### src/rtl/spi_tx_arbiter_if.sv
// Byte-transmit bus between two requesters, the arbiter and one SPI master.
// slave: arbiter side. master: requester / SPI-master side (testbench or glue).
interface spi_tx_arbiter_if;
  logic [1:0] i_Req_Valid;
  logic [7:0] i_Req_Byte0;
  logic [7:0] i_Req_Byte1;
  logic [1:0] i_Req_Last;
  logic [1:0] o_Req_Ack;
  logic [1:0] o_Grant;
  logic [7:0] o_TX_Byte;
  logic       o_TX_DV;
  logic       i_TX_Ready;
  logic       o_Busy;

  modport slave (
    input  i_Req_Valid, i_Req_Byte0, i_Req_Byte1, i_Req_Last, i_TX_Ready,
    output o_Req_Ack, o_Grant, o_TX_Byte, o_TX_DV, o_Busy
  );

  modport master (
    output i_Req_Valid, i_Req_Byte0, i_Req_Byte1, i_Req_Last, i_TX_Ready,
    input  o_Req_Ack, o_Grant, o_TX_Byte, o_TX_DV, o_Busy
  );
endinterface

### src/rtl/spi_tx_arbiter.sv
// Two-requester burst arbiter in front of a single-CS SPI byte transmitter.
// Bursts are never interleaved; a programmable idle gap follows each burst
// so the slave sees CS deassert and settle.
//
// state | meaning
// IDLE  | no owner; waiting for SPI ready and any valid request
// ISSUE | DV and ack pulse for one cycle; SPI ready not yet meaningful
// BUSY  | owner holds grant; waiting for SPI ready (next byte or burst end)
// GAP   | burst finished; counting idle clocks, requests ignored
module spi_tx_arbiter #(
  parameter int GAP_CYCLES = 100
) (
  input logic            i_Clk,
  input logic            i_Rst_L,
  spi_tx_arbiter_if.slave bus
);

  typedef enum logic [1:0] {S_IDLE, S_ISSUE, S_BUSY, S_GAP} state_t;

  localparam int CNT_W = (GAP_CYCLES > 0) ? $clog2(GAP_CYCLES + 1) : 1;
  localparam logic [CNT_W-1:0] GAP_LOAD = CNT_W'(GAP_CYCLES);

  state_t           state_q, state_d;
  logic [1:0]       grant_q, grant_d;
  logic [1:0]       ack_q, ack_d;
  logic [7:0]       tx_byte_q, tx_byte_d;
  logic             tx_dv_q, tx_dv_d;
  logic             last_q, last_d;
  logic             rr_q, rr_d;       // index of requester favoured on a tie
  logic [CNT_W-1:0] gap_q, gap_d;
  logic             busy_q, busy_d;

  logic             do_issue;
  logic             win;

  // Next-state, byte issue and gap counting.
  always_comb begin
    state_d   = state_q;
    grant_d   = grant_q;
    ack_d     = 2'b00;
    tx_byte_d = tx_byte_q;
    tx_dv_d   = 1'b0;
    last_d    = last_q;
    rr_d      = rr_q;
    gap_d     = gap_q;
    do_issue  = 1'b0;
    win       = 1'b0;

    case (state_q)
      S_IDLE: begin
        if (bus.i_TX_Ready && (bus.i_Req_Valid != 2'b00)) begin
          do_issue = 1'b1;
          win      = (bus.i_Req_Valid == 2'b11) ? rr_q : bus.i_Req_Valid[1];
        end
      end
      S_ISSUE: begin
        // SPI master drops ready one cycle after DV, so it is not sampled here.
        state_d = S_BUSY;
      end
      S_BUSY: begin
        if (bus.i_TX_Ready) begin
          if (last_q) begin
            grant_d = 2'b00;
            rr_d    = ~grant_q[1];
            if (GAP_CYCLES == 0) begin
              state_d = S_IDLE;
            end else begin
              gap_d   = GAP_LOAD;
              state_d = S_GAP;
            end
          end else if (bus.i_Req_Valid[grant_q[1]]) begin
            do_issue = 1'b1;
            win      = grant_q[1];
          end
        end
      end
      S_GAP: begin
        if (gap_q <= CNT_W'(1)) begin
          gap_d   = '0;
          state_d = S_IDLE;
        end else begin
          gap_d = gap_q - CNT_W'(1);
        end
      end
      default: state_d = S_IDLE;
    endcase

    if (do_issue) begin
      tx_byte_d = win ? bus.i_Req_Byte1 : bus.i_Req_Byte0;
      tx_dv_d   = 1'b1;
      ack_d     = win ? 2'b10 : 2'b01;
      grant_d   = win ? 2'b10 : 2'b01;
      last_d    = bus.i_Req_Last[win];
      state_d   = S_ISSUE;
    end
  end

  assign busy_d = (state_d != S_IDLE);

  // State and output registers; reset aborts any burst in flight.
  always_ff @(posedge i_Clk or negedge i_Rst_L) begin
    if (!i_Rst_L) begin
      state_q   <= S_IDLE;
      grant_q   <= 2'b00;
      ack_q     <= 2'b00;
      tx_byte_q <= 8'h00;
      tx_dv_q   <= 1'b0;
      last_q    <= 1'b0;
      rr_q      <= 1'b0;
      gap_q     <= '0;
      busy_q    <= 1'b0;
    end else begin
      state_q   <= state_d;
      grant_q   <= grant_d;
      ack_q     <= ack_d;
      tx_byte_q <= tx_byte_d;
      tx_dv_q   <= tx_dv_d;
      last_q    <= last_d;
      rr_q      <= rr_d;
      gap_q     <= gap_d;
      busy_q    <= busy_d;
    end
  end

  assign bus.o_Req_Ack = ack_q;
  assign bus.o_Grant   = grant_q;
  assign bus.o_TX_Byte = tx_byte_q;
  assign bus.o_TX_DV   = tx_dv_q;
  assign bus.o_Busy    = busy_q;

endmodule

### src/flat_wrapper.sv
// flat-port wrapper written by rule: the top's interface ports become plain ports
module spi_tx_arbiter_flat 
#(
  parameter int GAP_CYCLES = 100
)
  (i_Clk, i_Rst_L, bus_i_Req_Valid, bus_i_Req_Byte0, bus_i_Req_Byte1, bus_i_Req_Last, bus_i_TX_Ready, bus_o_Req_Ack, bus_o_Grant, bus_o_TX_Byte, bus_o_TX_DV, bus_o_Busy);
  spi_tx_arbiter_if bus_i ();
  input logic i_Clk;
  input logic i_Rst_L;
  input wire logic [$bits(bus_i.i_Req_Valid)-1:0] bus_i_Req_Valid;
  input wire logic [$bits(bus_i.i_Req_Byte0)-1:0] bus_i_Req_Byte0;
  input wire logic [$bits(bus_i.i_Req_Byte1)-1:0] bus_i_Req_Byte1;
  input wire logic [$bits(bus_i.i_Req_Last)-1:0] bus_i_Req_Last;
  input wire logic [$bits(bus_i.i_TX_Ready)-1:0] bus_i_TX_Ready;
  output wire logic [$bits(bus_i.o_Req_Ack)-1:0] bus_o_Req_Ack;
  output wire logic [$bits(bus_i.o_Grant)-1:0] bus_o_Grant;
  output wire logic [$bits(bus_i.o_TX_Byte)-1:0] bus_o_TX_Byte;
  output wire logic [$bits(bus_i.o_TX_DV)-1:0] bus_o_TX_DV;
  output wire logic [$bits(bus_i.o_Busy)-1:0] bus_o_Busy;
  assign bus_i.i_Req_Valid = bus_i_Req_Valid;
  assign bus_i.i_Req_Byte0 = bus_i_Req_Byte0;
  assign bus_i.i_Req_Byte1 = bus_i_Req_Byte1;
  assign bus_i.i_Req_Last = bus_i_Req_Last;
  assign bus_i.i_TX_Ready = bus_i_TX_Ready;
  assign bus_o_Req_Ack = bus_i.o_Req_Ack;
  assign bus_o_Grant = bus_i.o_Grant;
  assign bus_o_TX_Byte = bus_i.o_TX_Byte;
  assign bus_o_TX_DV = bus_i.o_TX_DV;
  assign bus_o_Busy = bus_i.o_Busy;
  spi_tx_arbiter #(.GAP_CYCLES(GAP_CYCLES)) u_core (.i_Clk(i_Clk), .i_Rst_L(i_Rst_L), .bus(bus_i));
endmodule
### config.mk
export PLATFORM = asap7
export DESIGN_NAME = spi_tx_arbiter_flat
export DESIGN_NICKNAME = d
export VERILOG_FILES = /design/src/rtl/spi_tx_arbiter_if.sv /design/src/rtl/spi_tx_arbiter.sv /design/src/flat_wrapper.sv
export SDC_FILE = /design/constraint.sdc
export NUM_CORES = 1
export LEC_CHECK = 0
export BUFFER_PORTS_ARGS = -buffer_cell BUFx2_ASAP7_75t_R
export CORE_ASPECT_RATIO = 0.75
export CORE_MARGIN = 1
export CORE_UTILIZATION = 50
export CORNER = TC
export CTS_CLUSTER_DIAMETER = 50
export DETAILED_ROUTE_END_ITERATION = 10
export GPL_TIMING_DRIVEN = 0
export PLACE_DENSITY = 0.74
export RECOVER_POWER = 50
export SLEW_MARGIN = 20
export SYNTH_ARGS = -nofsm -noshare
export SYNTH_HDL_FRONTEND = slang
export SYNTH_SLANG_ARGS = --single-unit
### constraint.sdc
# times in ps, capacitances in fF
create_clock -name i_Clk -period 300 [get_ports i_Clk]
set_input_delay 0 -clock i_Clk [delete_from_list [all_inputs] [get_ports i_Clk]]
set_output_delay 0 -clock i_Clk [all_outputs]
set_load 0.5 [all_outputs]
==> metrics, run 1 <==
number of max-cap violations 0; vias in the first global route 1,801; net switching fraction of the power 35.4%; clock share of power 10.8%; Final Max Slew Viols 0; HP Start bus_i_Req_Valid[0]; Comb pwr share 52.1%; Max Root-Sink Buffers 2; RSZ-0062 raised after global routing false; r2r setup slk 4 ps; Setup Skew 5.06 ps; post-DP HPWL 334 um; CTS Sinks 25; R2R Path End u_core.bus.o_TX_Byte[3]$_DFFE_PN0P_; share of cells above drive strength 1 44.5%; ANT nets after route 0; post-route minimum period 296 ps; Mapped Area 22.4 um^2; WL final 463 um; startpoint types flop; Leak 22.8 nW; fin nets 289; VDD IR max 5.41 mV; Via-to-Cell Ratio 5.99; PwrDens 16,100 mW/mm^2; M3 routed WL 225 um; max incr delay on CP 88 ps; Final Setup Violations 0; core area 43.5 um^2; GRT Resource Usage Total 7.63%; Slowest cell on crit path DFFASRHQNx1; post-synthesis area per instance 0.141 um^2; WP data required 335 ps; count of input and output buffers 36; CTS tree done; R2R Path Start u_core.state_q[0]$_DFF_PN0_; Max Clk Rate 3.38 GHz; post-synthesis cell type count 30; # diodes 0; htree depth 1; gpl congestion 0.515; setup_tns 0 ps; drc violations 0; slew margin rel. 67.0%; Die Wd 9.73 um; Internal 0.000320 W; num rows 21; Async S/R FF share, synth 100%; sequential share of power 37.0%; Detailed Routing Iterations Pass 1 4; wl on M2 170 um; clock buffer count from CTS 3; Hold Path End u_core.state_q[1]$_DFF_PN0_; DRT iter0 DRCs 62; final hold vios 0; crit path kind flop to flop; Synth Flop Type DFFASRHQNx1; warnings from Yosys 1; Via Count 1,838; DIE AREA 75.8 um^2; Post-Synthesis Cells 159; global route overflow 0; register area share after synthesis 42.3%; starting density of the core 51.5%; outcome finished clean; Die Y 7.79 um; Reg clk slew, reported paths 43 ps; Psw 0.000175 W; Hold Path Cell Cnt 5; Slew @ Worst Pin 106 ps; largest net degree at the start of global routing 26; number of synthesized register bits 25; final period utilization 98.7%; CTS resizes 0; Area Overhead vs Synth 37.6%; WL/cell 1.51 um; first-pass GRT wire length 752 um; boundary pin count 37; critical path peak fanout 10; crit path capture type flop; Arr. time, crit path 331 ps; clock root buffer BUFx2; CP cell instances NAND2x1, OR4x1, BUFx3, BUFx4f, AND3x1, OA31x2, BUFx2; Clock Latency Late Sink 50 ps; r2r worst-path depth 7; M4 WL 38 um; Hold Crit Class input port to flop; power after layout 0.000495 W
per-layer routing:
layer / up-vias / global-route usage (%) / part of all wire, %
M7: - / 0 / 0
M3: 103 / 15.4 / 49
M1: 720 / - / -
M6: 0 / 0 / 0
M2: 991 / 16.0 / 37
M4: 24 / 2.63 / 8.2
M5: 0 / 3.40 / 6.0
cell usage in the layout, fill, tap and decap left out, types with 3 or more instances in the layout:
cell	count
AND2x2	6
AND3x1	11
AND4x1	4
AO21x1	11
AO221x1	3
AOI21x1	14
BUFx2	80
BUFx3	4
BUFx6f	4
DFFASRHQNx1	25
INVx1	32
NAND2x1	8
OA21x2	3
OA31x2	9
OAI21x1	4
OR3x1	4
TIEHIx1	25
power groups by stage:
stage | clock, W | sequential, W | combinational, W
finish | 0.0000536 | 0.000183 | 0.000258
global route | 0.0000565 | 0.000185 | 0.000269
CTS | 0.0000536 | 0.000183 | 0.000251
detailed placement | 0 | 0.000187 | 0.000223
global placement | 0 | 0.000185 | 0.000220
floorplan | 0 | 0.000181 | 0.000178
through the flow:
stage | setup slack [ps] | cell area, um^2 | utilization [%] | hold slack (ps) | std cells
global route | 1.33 | 30.8 | 70.8 | 2.23 | 307
CTS | 5.52 | 30.6 | 70.4 | 1.01 | 305
finish | 4.02 | 30.8 | 70.8 | 1.23 | 307
global placement | 33.4 | 27.3 | 62.7 | 21.1 | 261
detailed placement | 30.6 | 27.3 | 62.7 | 21.2 | 261
floorplan | 48.1 | 23.4 | - | -21.2 | 183
sequential cells by signal, indices dropped and copies added, names as in the netlist:
register              flops
u_core.bus.o_TX_Byte      8
u_core.gap_q              7
u_core.bus.o_Grant        2
u_core.bus.o_Req_Ack      2
u_core.state_q            2
u_core.bus.o_Busy         1
u_core.bus.o_TX_DV        1
u_core.last_q             1
u_core.rr_q               1
Yosys cell counts, types with 2 or more instances:
master | count | share of area (%)
AND2x2 | 6 | 2.3
AND3x1 | 11 | 4.3
AND4x1 | 4 | 1.8
AO21x1 | 11 | 4.3
AO221x1 | 3 | 2.0
AOI21x1 | 14 | 7.3
BUFx3 | 2 | 0.78
BUFx6f | 4 | 2.6
DFFASRHQNx1 | 25 | 42
INVx1 | 32 | 6.3
INVx2 | 2 | 0.52
NAND2x1 | 8 | 3.1
OA211x2 | 2 | 1.0
OA21x2 | 3 | 1.4
OA31x2 | 9 | 8.8
OAI21x1 | 4 | 2.1
OAI22x1 | 2 | 1.3
OR2x2 | 2 | 0.78
OR3x1 | 4 | 1.6
worst max-delay path by stage:
stage                                           start                                  end  slack (ps)  cells past startpoint
final                     u_core.state_q[0]$_DFF_PN0_  u_core.bus.o_TX_Byte[3]$_DFFE_PN0P_           4                      7
after global routing      u_core.state_q[0]$_DFF_PN0_  u_core.bus.o_TX_Byte[3]$_DFFE_PN0P_           1                      7
after CTS                 u_core.state_q[0]$_DFF_PN0_  u_core.bus.o_TX_Byte[3]$_DFFE_PN0P_           6                      7
after detailed placement  u_core.state_q[0]$_DFF_PN0_  u_core.bus.o_TX_Byte[3]$_DFFE_PN0P_          31                      6
after global placement    u_core.state_q[0]$_DFF_PN0_  u_core.bus.o_TX_Byte[3]$_DFFE_PN0P_          33                      6
after floorplan           u_core.state_q[0]$_DFF_PN0_  u_core.bus.o_TX_Byte[3]$_DFFE_PN0P_          48                      6
layout make-up:
type                    instances  area, um^2
fillers                       249        12.7
multi-input cells              90        10.3
flip-flops and latches         25        9.48
repair buffers                 78        5.72
inverters                      35        1.59
well taps                      42        1.22
tie cells                      25        1.09
plain buffers                   8       0.948
clock buffers                   4       0.423
critical path: cells and delay by family (launching register included):
kind	cells	cell delay [ps]
flip-flops	1	88
AO/OA/AOI/OAI	1	27
buffers and inverters	3	77
AND/OR/NAND/NOR	3	85
kinds of logic after synthesis:
group	count (synthesis)	synth area share, %
compound gates	50	29.6
flops	25	42.3
buf+inv	43	11.3
simple gates	40	16.5
other cells	1	0.195
timing repair:
item,in CTS,in global routing
hold buffers,40,0
setup endpoints to repair,0,1
setup buffers,0,2
endpoints found under the hold margin,35,0
Power figures use the tool's default switching activity.
==> run 2, diff against run 1 <==
- clock period: 300 -> 290 ps (I/O delays scaled with it)
==> run 2 against run 1 <==
Setup slack improved by 1.6 ps. Clock skew fell by 0.50 ps. Non-clock buffer count did not move. Count of clock-buffer cells in the layout did not move. Combinational power fell by 2%. Sequential share of layout area did not move. Sequential cell count did not move. Wire length rose by 1.3%. Critical path type unchanged. Critical endpoint is now u_core.bus.o_TX_Byte[7]$_DFFE_PN0P_. Hold slack improved by 0.91 ps. Fmax rose by 4.1%.
==> metrics, run 2 (same netlist as run 1, synthesis figures left out) <==
count of input and output buffers 36 (unchanged); number of max-cap violations 0 (unchanged); Hold Crit Class input port to flop; VDD IR max 5.55 mV (+2.6%); post-DP HPWL 334 um (unchanged); Final Setup Violations 0 (unchanged); commonest non-fill, non-tap cell in the layout BUFx2; Leak 22.8 nW (about the same); slew margin rel. 66.9% (-0.17 points); Hold Path End u_core.state_q[1]$_DFF_PN0_; Max Root-Sink Buffers 2 (unchanged); startpoint types flop; Die Y 7.79 um (unchanged); Setup WS pre-CTS 20.6 ps (-10.0 ps); starting density of the core 51.5% (unchanged); RSZ-0062 raised after global routing false; ANT nets after route 0 (unchanged); critical path peak fanout 10 (unchanged); CTS Sinks 25 (unchanged); Crit path buffers/inverters 3 (unchanged); Area Overhead vs Synth 37.6% (unchanged); vias in the first global route 1,777 (-1.3%); R2R Path End u_core.bus.o_TX_Byte[7]$_DFFE_PN0P_; setup_tns 0 ps (unchanged); GRT Resource Usage Total 7.65% (+0.019 points); # diodes 0 (unchanged); Hold Path Cell Cnt 5 (unchanged); dpl cell area 27.3 um^2 (unchanged); Final Cell Area 30.8 um^2 (unchanged); WP data required 330 ps (-5 ps); largest net degree at the start of global routing 26 (unchanged); max FFs per register 8 (unchanged); setup ws final 5.65 ps (+1.63 ps); fin nets 289 (unchanged); Slowest cell on crit path DFFASRHQNx1; crit path capture type flop; CTS tree done; drc violations 0 (unchanged); Detailed Routing Iterations Pass 1 3 (-1); Clock Latency Late Sink 50 ps (about the same); crit path kind flop to flop; M3 routed WL 230 um (+2.2%); clock buffer count from CTS 3 (unchanged); M4 WL 33 um (-13%); Setup Skew 4.56 ps (-0.504 ps); wl on M2 177 um (+4.1%); r2r worst-path depth 7 (unchanged); Via-to-Cell Ratio 6.04 (+0.82%); highest-count cells in the layout ignoring fill and taps 80 x BUFx2, 32 x INVx1, 25 x DFFASRHQNx1, 25 x TIEHIx1, 14 x AOI21x1; share of cells above drive strength 1 44.5% (unchanged); Die Wd 9.73 um (unchanged); outcome finished clean; Max Clk Rate 3.52 GHz (+4.1%); final period utilization 98.1% (-0.61 points); core area 43.5 um^2 (unchanged); boundary pin count 37 (unchanged); Arr. time, crit path 324 ps (-7 ps); r2r setup slk 6 ps (+2 ps); Final Max Slew Viols 0 (unchanged); num rows 21 (unchanged); post-route minimum period 284 ps (-11.6 ps); R2R Path Start u_core.state_q[0]$_DFF_PN0_; htree depth 1 (unchanged); max incr delay on CP 86 ps (-2 ps); HP Start bus_i_Req_Valid[0]; FILL cells 240 (-3.6%); CTS resizes 0 (unchanged); first-pass GRT wire length 750 um (-0.27%); DRT iter0 DRCs 47 (-24%); Via Count 1,853 (+0.82%); final hold vios 0 (unchanged); hold slack 2.14 ps (+0.912 ps); CP cell instances NAND2x1, OR5x1, BUFx3, BUFx6f, AOI21x1, OA31x2, BUFx2; global route overflow 0 (unchanged); WL/cell 1.53 um (+1.3%); clock root buffer BUFx2; WL final 469 um (+1.3%); CP delay by family, top flip-flops; Reg clk slew, reported paths 42 ps (about the same); DIE AREA 75.8 um^2 (unchanged); PwrDens 16,200 mW/mm^2 (+0.63%); gpl congestion 0.515 (unchanged); Slew @ Worst Pin 106 ps (+0.529 ps)
## run 2: repair_timing
action,4_1_cts,5_1_grt
setup buffers,0,2
hold endpoints to repair,35,0
setup endpoints to repair,0,3
hold buffers,40,0
## run 2: cell type report
cell class | instances | area [um^2] | area share (%)
buffer | 8 | 0.948 | 3.08
clock buffer | 4 | 0.423 | 1.37
inverter | 35 | 1.59 | 5.16
multi-input combinational | 90 | 10.3 | 33.5
sequential | 25 | 9.48 | 30.8
tap | 42 | 1.22 | 3.98
tie | 25 | 1.09 | 3.55
timing repair buffer | 78 | 5.72 | 18.6
## run 2: per-layer routing
metal	vias to the layer above	GRT usage, %	part of all wire (%)
M1	720	-	-
M2	1014	15.8	38
M3	95	15.7	49
M4	24	2.73	7.0
M5	0	3.34	6.0
M6	0	0	0
M7	-	0	0
## run 2: how the worst max path moves through the flow
stage / slack (ps) / startpoint / endpoint / depth (start not counted)
floorplan: 38 / u_core.state_q[0]$_DFF_PN0_ / u_core.bus.o_TX_Byte[3]$_DFFE_PN0P_ / 6
global placement: 23 / u_core.state_q[0]$_DFF_PN0_ / u_core.bus.o_TX_Byte[3]$_DFFE_PN0P_ / 6
detailed placement: 21 / u_core.state_q[0]$_DFF_PN0_ / u_core.bus.o_TX_Byte[3]$_DFFE_PN0P_ / 6
CTS: 5 / u_core.state_q[0]$_DFF_PN0_ / u_core.bus.o_TX_Byte[7]$_DFFE_PN0P_ / 7
global route: 2 / u_core.state_q[0]$_DFF_PN0_ / u_core.bus.o_TX_Byte[7]$_DFFE_PN0P_ / 7
finish: 6 / u_core.state_q[0]$_DFF_PN0_ / u_core.bus.o_TX_Byte[7]$_DFFE_PN0P_ / 7
## run 2: power by group
part           switching [W]  internal, W
Combinational       0.000113     0.000140
Sequential         0.0000343     0.000155
Clock              0.0000299    0.0000252
## run 2: metrics by stage
| stage | total power (W) | util (%) | std cells |
|---|---|---|---|
| 5_1_grt | 0.000514 | 70.8 | 307 |
| 6_report | 0.000498 | 70.8 | 307 |
| 3_5_place_dp | 0.000424 | 62.7 | 261 |
| 4_1_cts | 0.000492 | 70.4 | 305 |
| 3_3_place_gp | 0.000420 | 62.7 | 261 |
| 2_1_floorplan | 0.000372 | - | 183 |
## run 2: worst reg2reg max path: cells and delay by family, from the launching register on
family | cells | stage delay [ps]
AO/OA/AOI/OAI | 2 | 44
buffers and inverters | 3 | 74
flip-flops | 1 | 86
AND/OR/NAND/NOR | 2 | 71
==> run 3, diff against run 2 <==
- REMOVE_ABC_BUFFERS: unset -> 1
==> run 3 against run 2 <==
Die area unchanged. Non-clock buffer count shrank 5. Via count decreased by 2.6%. Sequential power barely moved. Combinational power shrank 4%. Cell area is 1.8% lower.
==> metrics, run 3 (same netlist as run 1, synthesis figures left out) <==
FILL cells 224 (-6.7%); max incr delay on CP 86 ps (about the same); vias in the first global route 1,782 (+0.28%); VDD IR max 5.74 mV (+3.4%); highest-count cells in the layout ignoring fill and taps 79 x BUFx2, 32 x INVx1, 25 x DFFASRHQNx1, 25 x TIEHIx1, 14 x AOI21x1; Clock Latency Late Sink 50 ps (about the same); core area 43.5 um^2 (unchanged); critical path peak fanout 12 (+2); Setup WS pre-CTS -23.8 ps (-44.3 ps); Max Clk Rate 3.52 GHz (about the same); share of cells above drive strength 1 44.2% (-0.30 points); wl on M2 160 um (-9.6%); starting density of the core 51.5% (unchanged); sequential share of power 38.6% (+0.5 points); Setup Skew 4.67 ps (+0.110 ps); dpl cell area 26.3 um^2 (-3.5%); WL/cell 1.44 um (-5.5%); slew margin rel. 65.4% (-1.4 points); crit path capture type flop; DIE AREA 75.8 um^2 (unchanged); R2R Path Start u_core.state_q[0]$_DFF_PN0_; Crit. Startpoint u_core.state_q[0]$_DFF_PN0_; global route overflow 0 (unchanged); Reg clk slew, reported paths 42 ps (about the same); num rows 21 (unchanged); Leak 21.5 nW (-5.5%); final period utilization 98.1% (about the same); first-pass GRT wire length 745 um (-0.67%); Internal 0.000314 W (-2.1%); htree depth 1 (unchanged); Max Root-Sink Buffers 2 (unchanged); final hold vios 0 (unchanged); largest net degree at the start of global routing 26 (unchanged); WL final 436 um (-7.0%); M4 WL 41 um (+24%); PwrDens 16,200 mW/mm^2 (-0.16%); post-route minimum period 284 ps (+0.118 ps); Hold Crit Class input port to asynchronous set/reset pin; R2R Path End u_core.last_q$_DFFE_PN0P_; count of input and output buffers 36 (unchanged); Final Max Slew Viols 0 (unchanged); r2r setup slk 6 ps (about the same); post-DP HPWL 301 um (-9.8%); fin nets 284 (-1.7%); startpoint types flop; WP data required 326 ps (-4 ps); CP cell instances AND2x2, AO221x1, NAND2x2, BUFx6f, OA31x2; CTS Sinks 25 (unchanged); ANT nets after route 0 (unchanged); clock share of power 11.3% (+0.3 points); CTS tree done; commonest non-fill, non-tap cell in the layout BUFx2; net switching fraction of the power 35.8% (+0.15 points); gpl congestion 0.490 (-4.9%); clock buffer count from CTS 3 (unchanged); Area Overhead vs Synth 35.2%; power after layout 0.000489 W (-1.9%); outcome finished clean; final core occ 69.6% (-1.2 points); setup ws final 5.53 ps (-0.118 ps); Final Setup Violations 0 (unchanged); r2r worst-path depth 5 (-2); Die Y 7.79 um (unchanged); number of max-cap violations 0 (unchanged); clock root buffer BUFx2; Arr. time, crit path 320 ps (-4 ps); crit path kind flop to flop; Via Count 1,804 (-2.6%); Die Wd 9.73 um (unchanged); Slowest cell on crit path DFFASRHQNx1; Psw 0.000175 W (-1.5%); DRT iter0 DRCs 36 (-23%); boundary pin count 37 (unchanged); drc violations 0 (unchanged); GRT Resource Usage Total 7.51% (-0.13 points); max FFs per register 8 (unchanged); Comb pwr share 50.1% (-0.8 points); Slew @ Worst Pin 111 ps (+4.59 ps); # diodes 0 (unchanged); M3 routed WL 214 um (-7.0%); Detailed Routing Iterations Pass 1 3 (unchanged); Via-to-Cell Ratio 5.97 (-1.0%); Final Cell Area 30.3 um^2 (-1.8%); RSZ-0062 raised after global routing false
run 3: repair_timing:
action                                  4_1_cts  5_1_grt
pin swaps                                     1        0
hold buffers                                 40        0
gates resized for setup                       2        0
endpoints found under the hold margin        35        0
endpoints found under the setup margin       14       10
setup buffers                                 3        2
run 3: critical path: cells and delay by family, from the launching register on:
family | cells | cell delay, ps
AOI/OAI and AO/OA | 2 | 92
DFF | 1 | 86
and+or+nand+nor | 2 | 59
buffers and inverters | 1 | 27
run 3: per-layer routing:
| layer | up-vias | share of wire, % | global-route usage [%] |
|---|---|---|---|
| M1 | 710 | - | - |
| M2 | 964 | 37 | 15.4 |
| M3 | 105 | 49 | 16.0 |
| M4 | 25 | 9.4 | 2.47 |
| M5 | 0 | 4.6 | 2.81 |
| M6 | 0 | 0 | 0 |
| M7 | - | 0 | 0 |
run 3: worst max-delay path by stage:
stage,cells after the start,slack (ps),end
floorplan,4,5,u_core.bus.o_Grant[1]$_DFFE_PN0P_
global placement,4,-21,u_core.bus.o_TX_Byte[1]$_DFFE_PN0P_
detailed placement,4,-24,u_core.bus.o_TX_Byte[1]$_DFFE_PN0P_
CTS,5,4,u_core.last_q$_DFFE_PN0P_
global route,5,0.3,u_core.last_q$_DFFE_PN0P_
finish,5,6,u_core.last_q$_DFFE_PN0P_
run 3: power groups by stage:
stage	Sequential [W]	Combinational [W]	Clock, W
floorplan	0.000190	0.000174	0
global placement	0.000195	0.000217	0
detailed placement	0.000196	0.000220	0
CTS	0.000189	0.000238	0.0000566
global route	0.000191	0.000256	0.0000594
finish	0.000188	0.000245	0.0000554
run 3: through the flow:
| step | hold WS (ps) | instances | TNS, ps |
|---|---|---|---|
| CTS | 4.89 | 300 | 0 |
| global placement | 20.8 | 253 | -246 |
| detailed placement | 21.0 | 253 | -291 |
| floorplan | -21.2 | 175 | 0 |
| finish | 1.66 | 302 | 0 |
| global route | 3.46 | 302 | 0 |
run 3: cell type report:
| type | count | area (um^2) | share of cell area, % |
|---|---|---|---|
| repair buffers | 81 | 6.09 | 20.1 |
| clock buffers | 4 | 0.423 | 1.40 |
| multi-input cells | 90 | 10.4 | 34.2 |
| well taps | 42 | 1.22 | 4.05 |
| inverters | 35 | 1.59 | 5.25 |
| tie cells | 25 | 1.09 | 3.61 |
| flip-flops and latches | 25 | 9.48 | 31.3 |
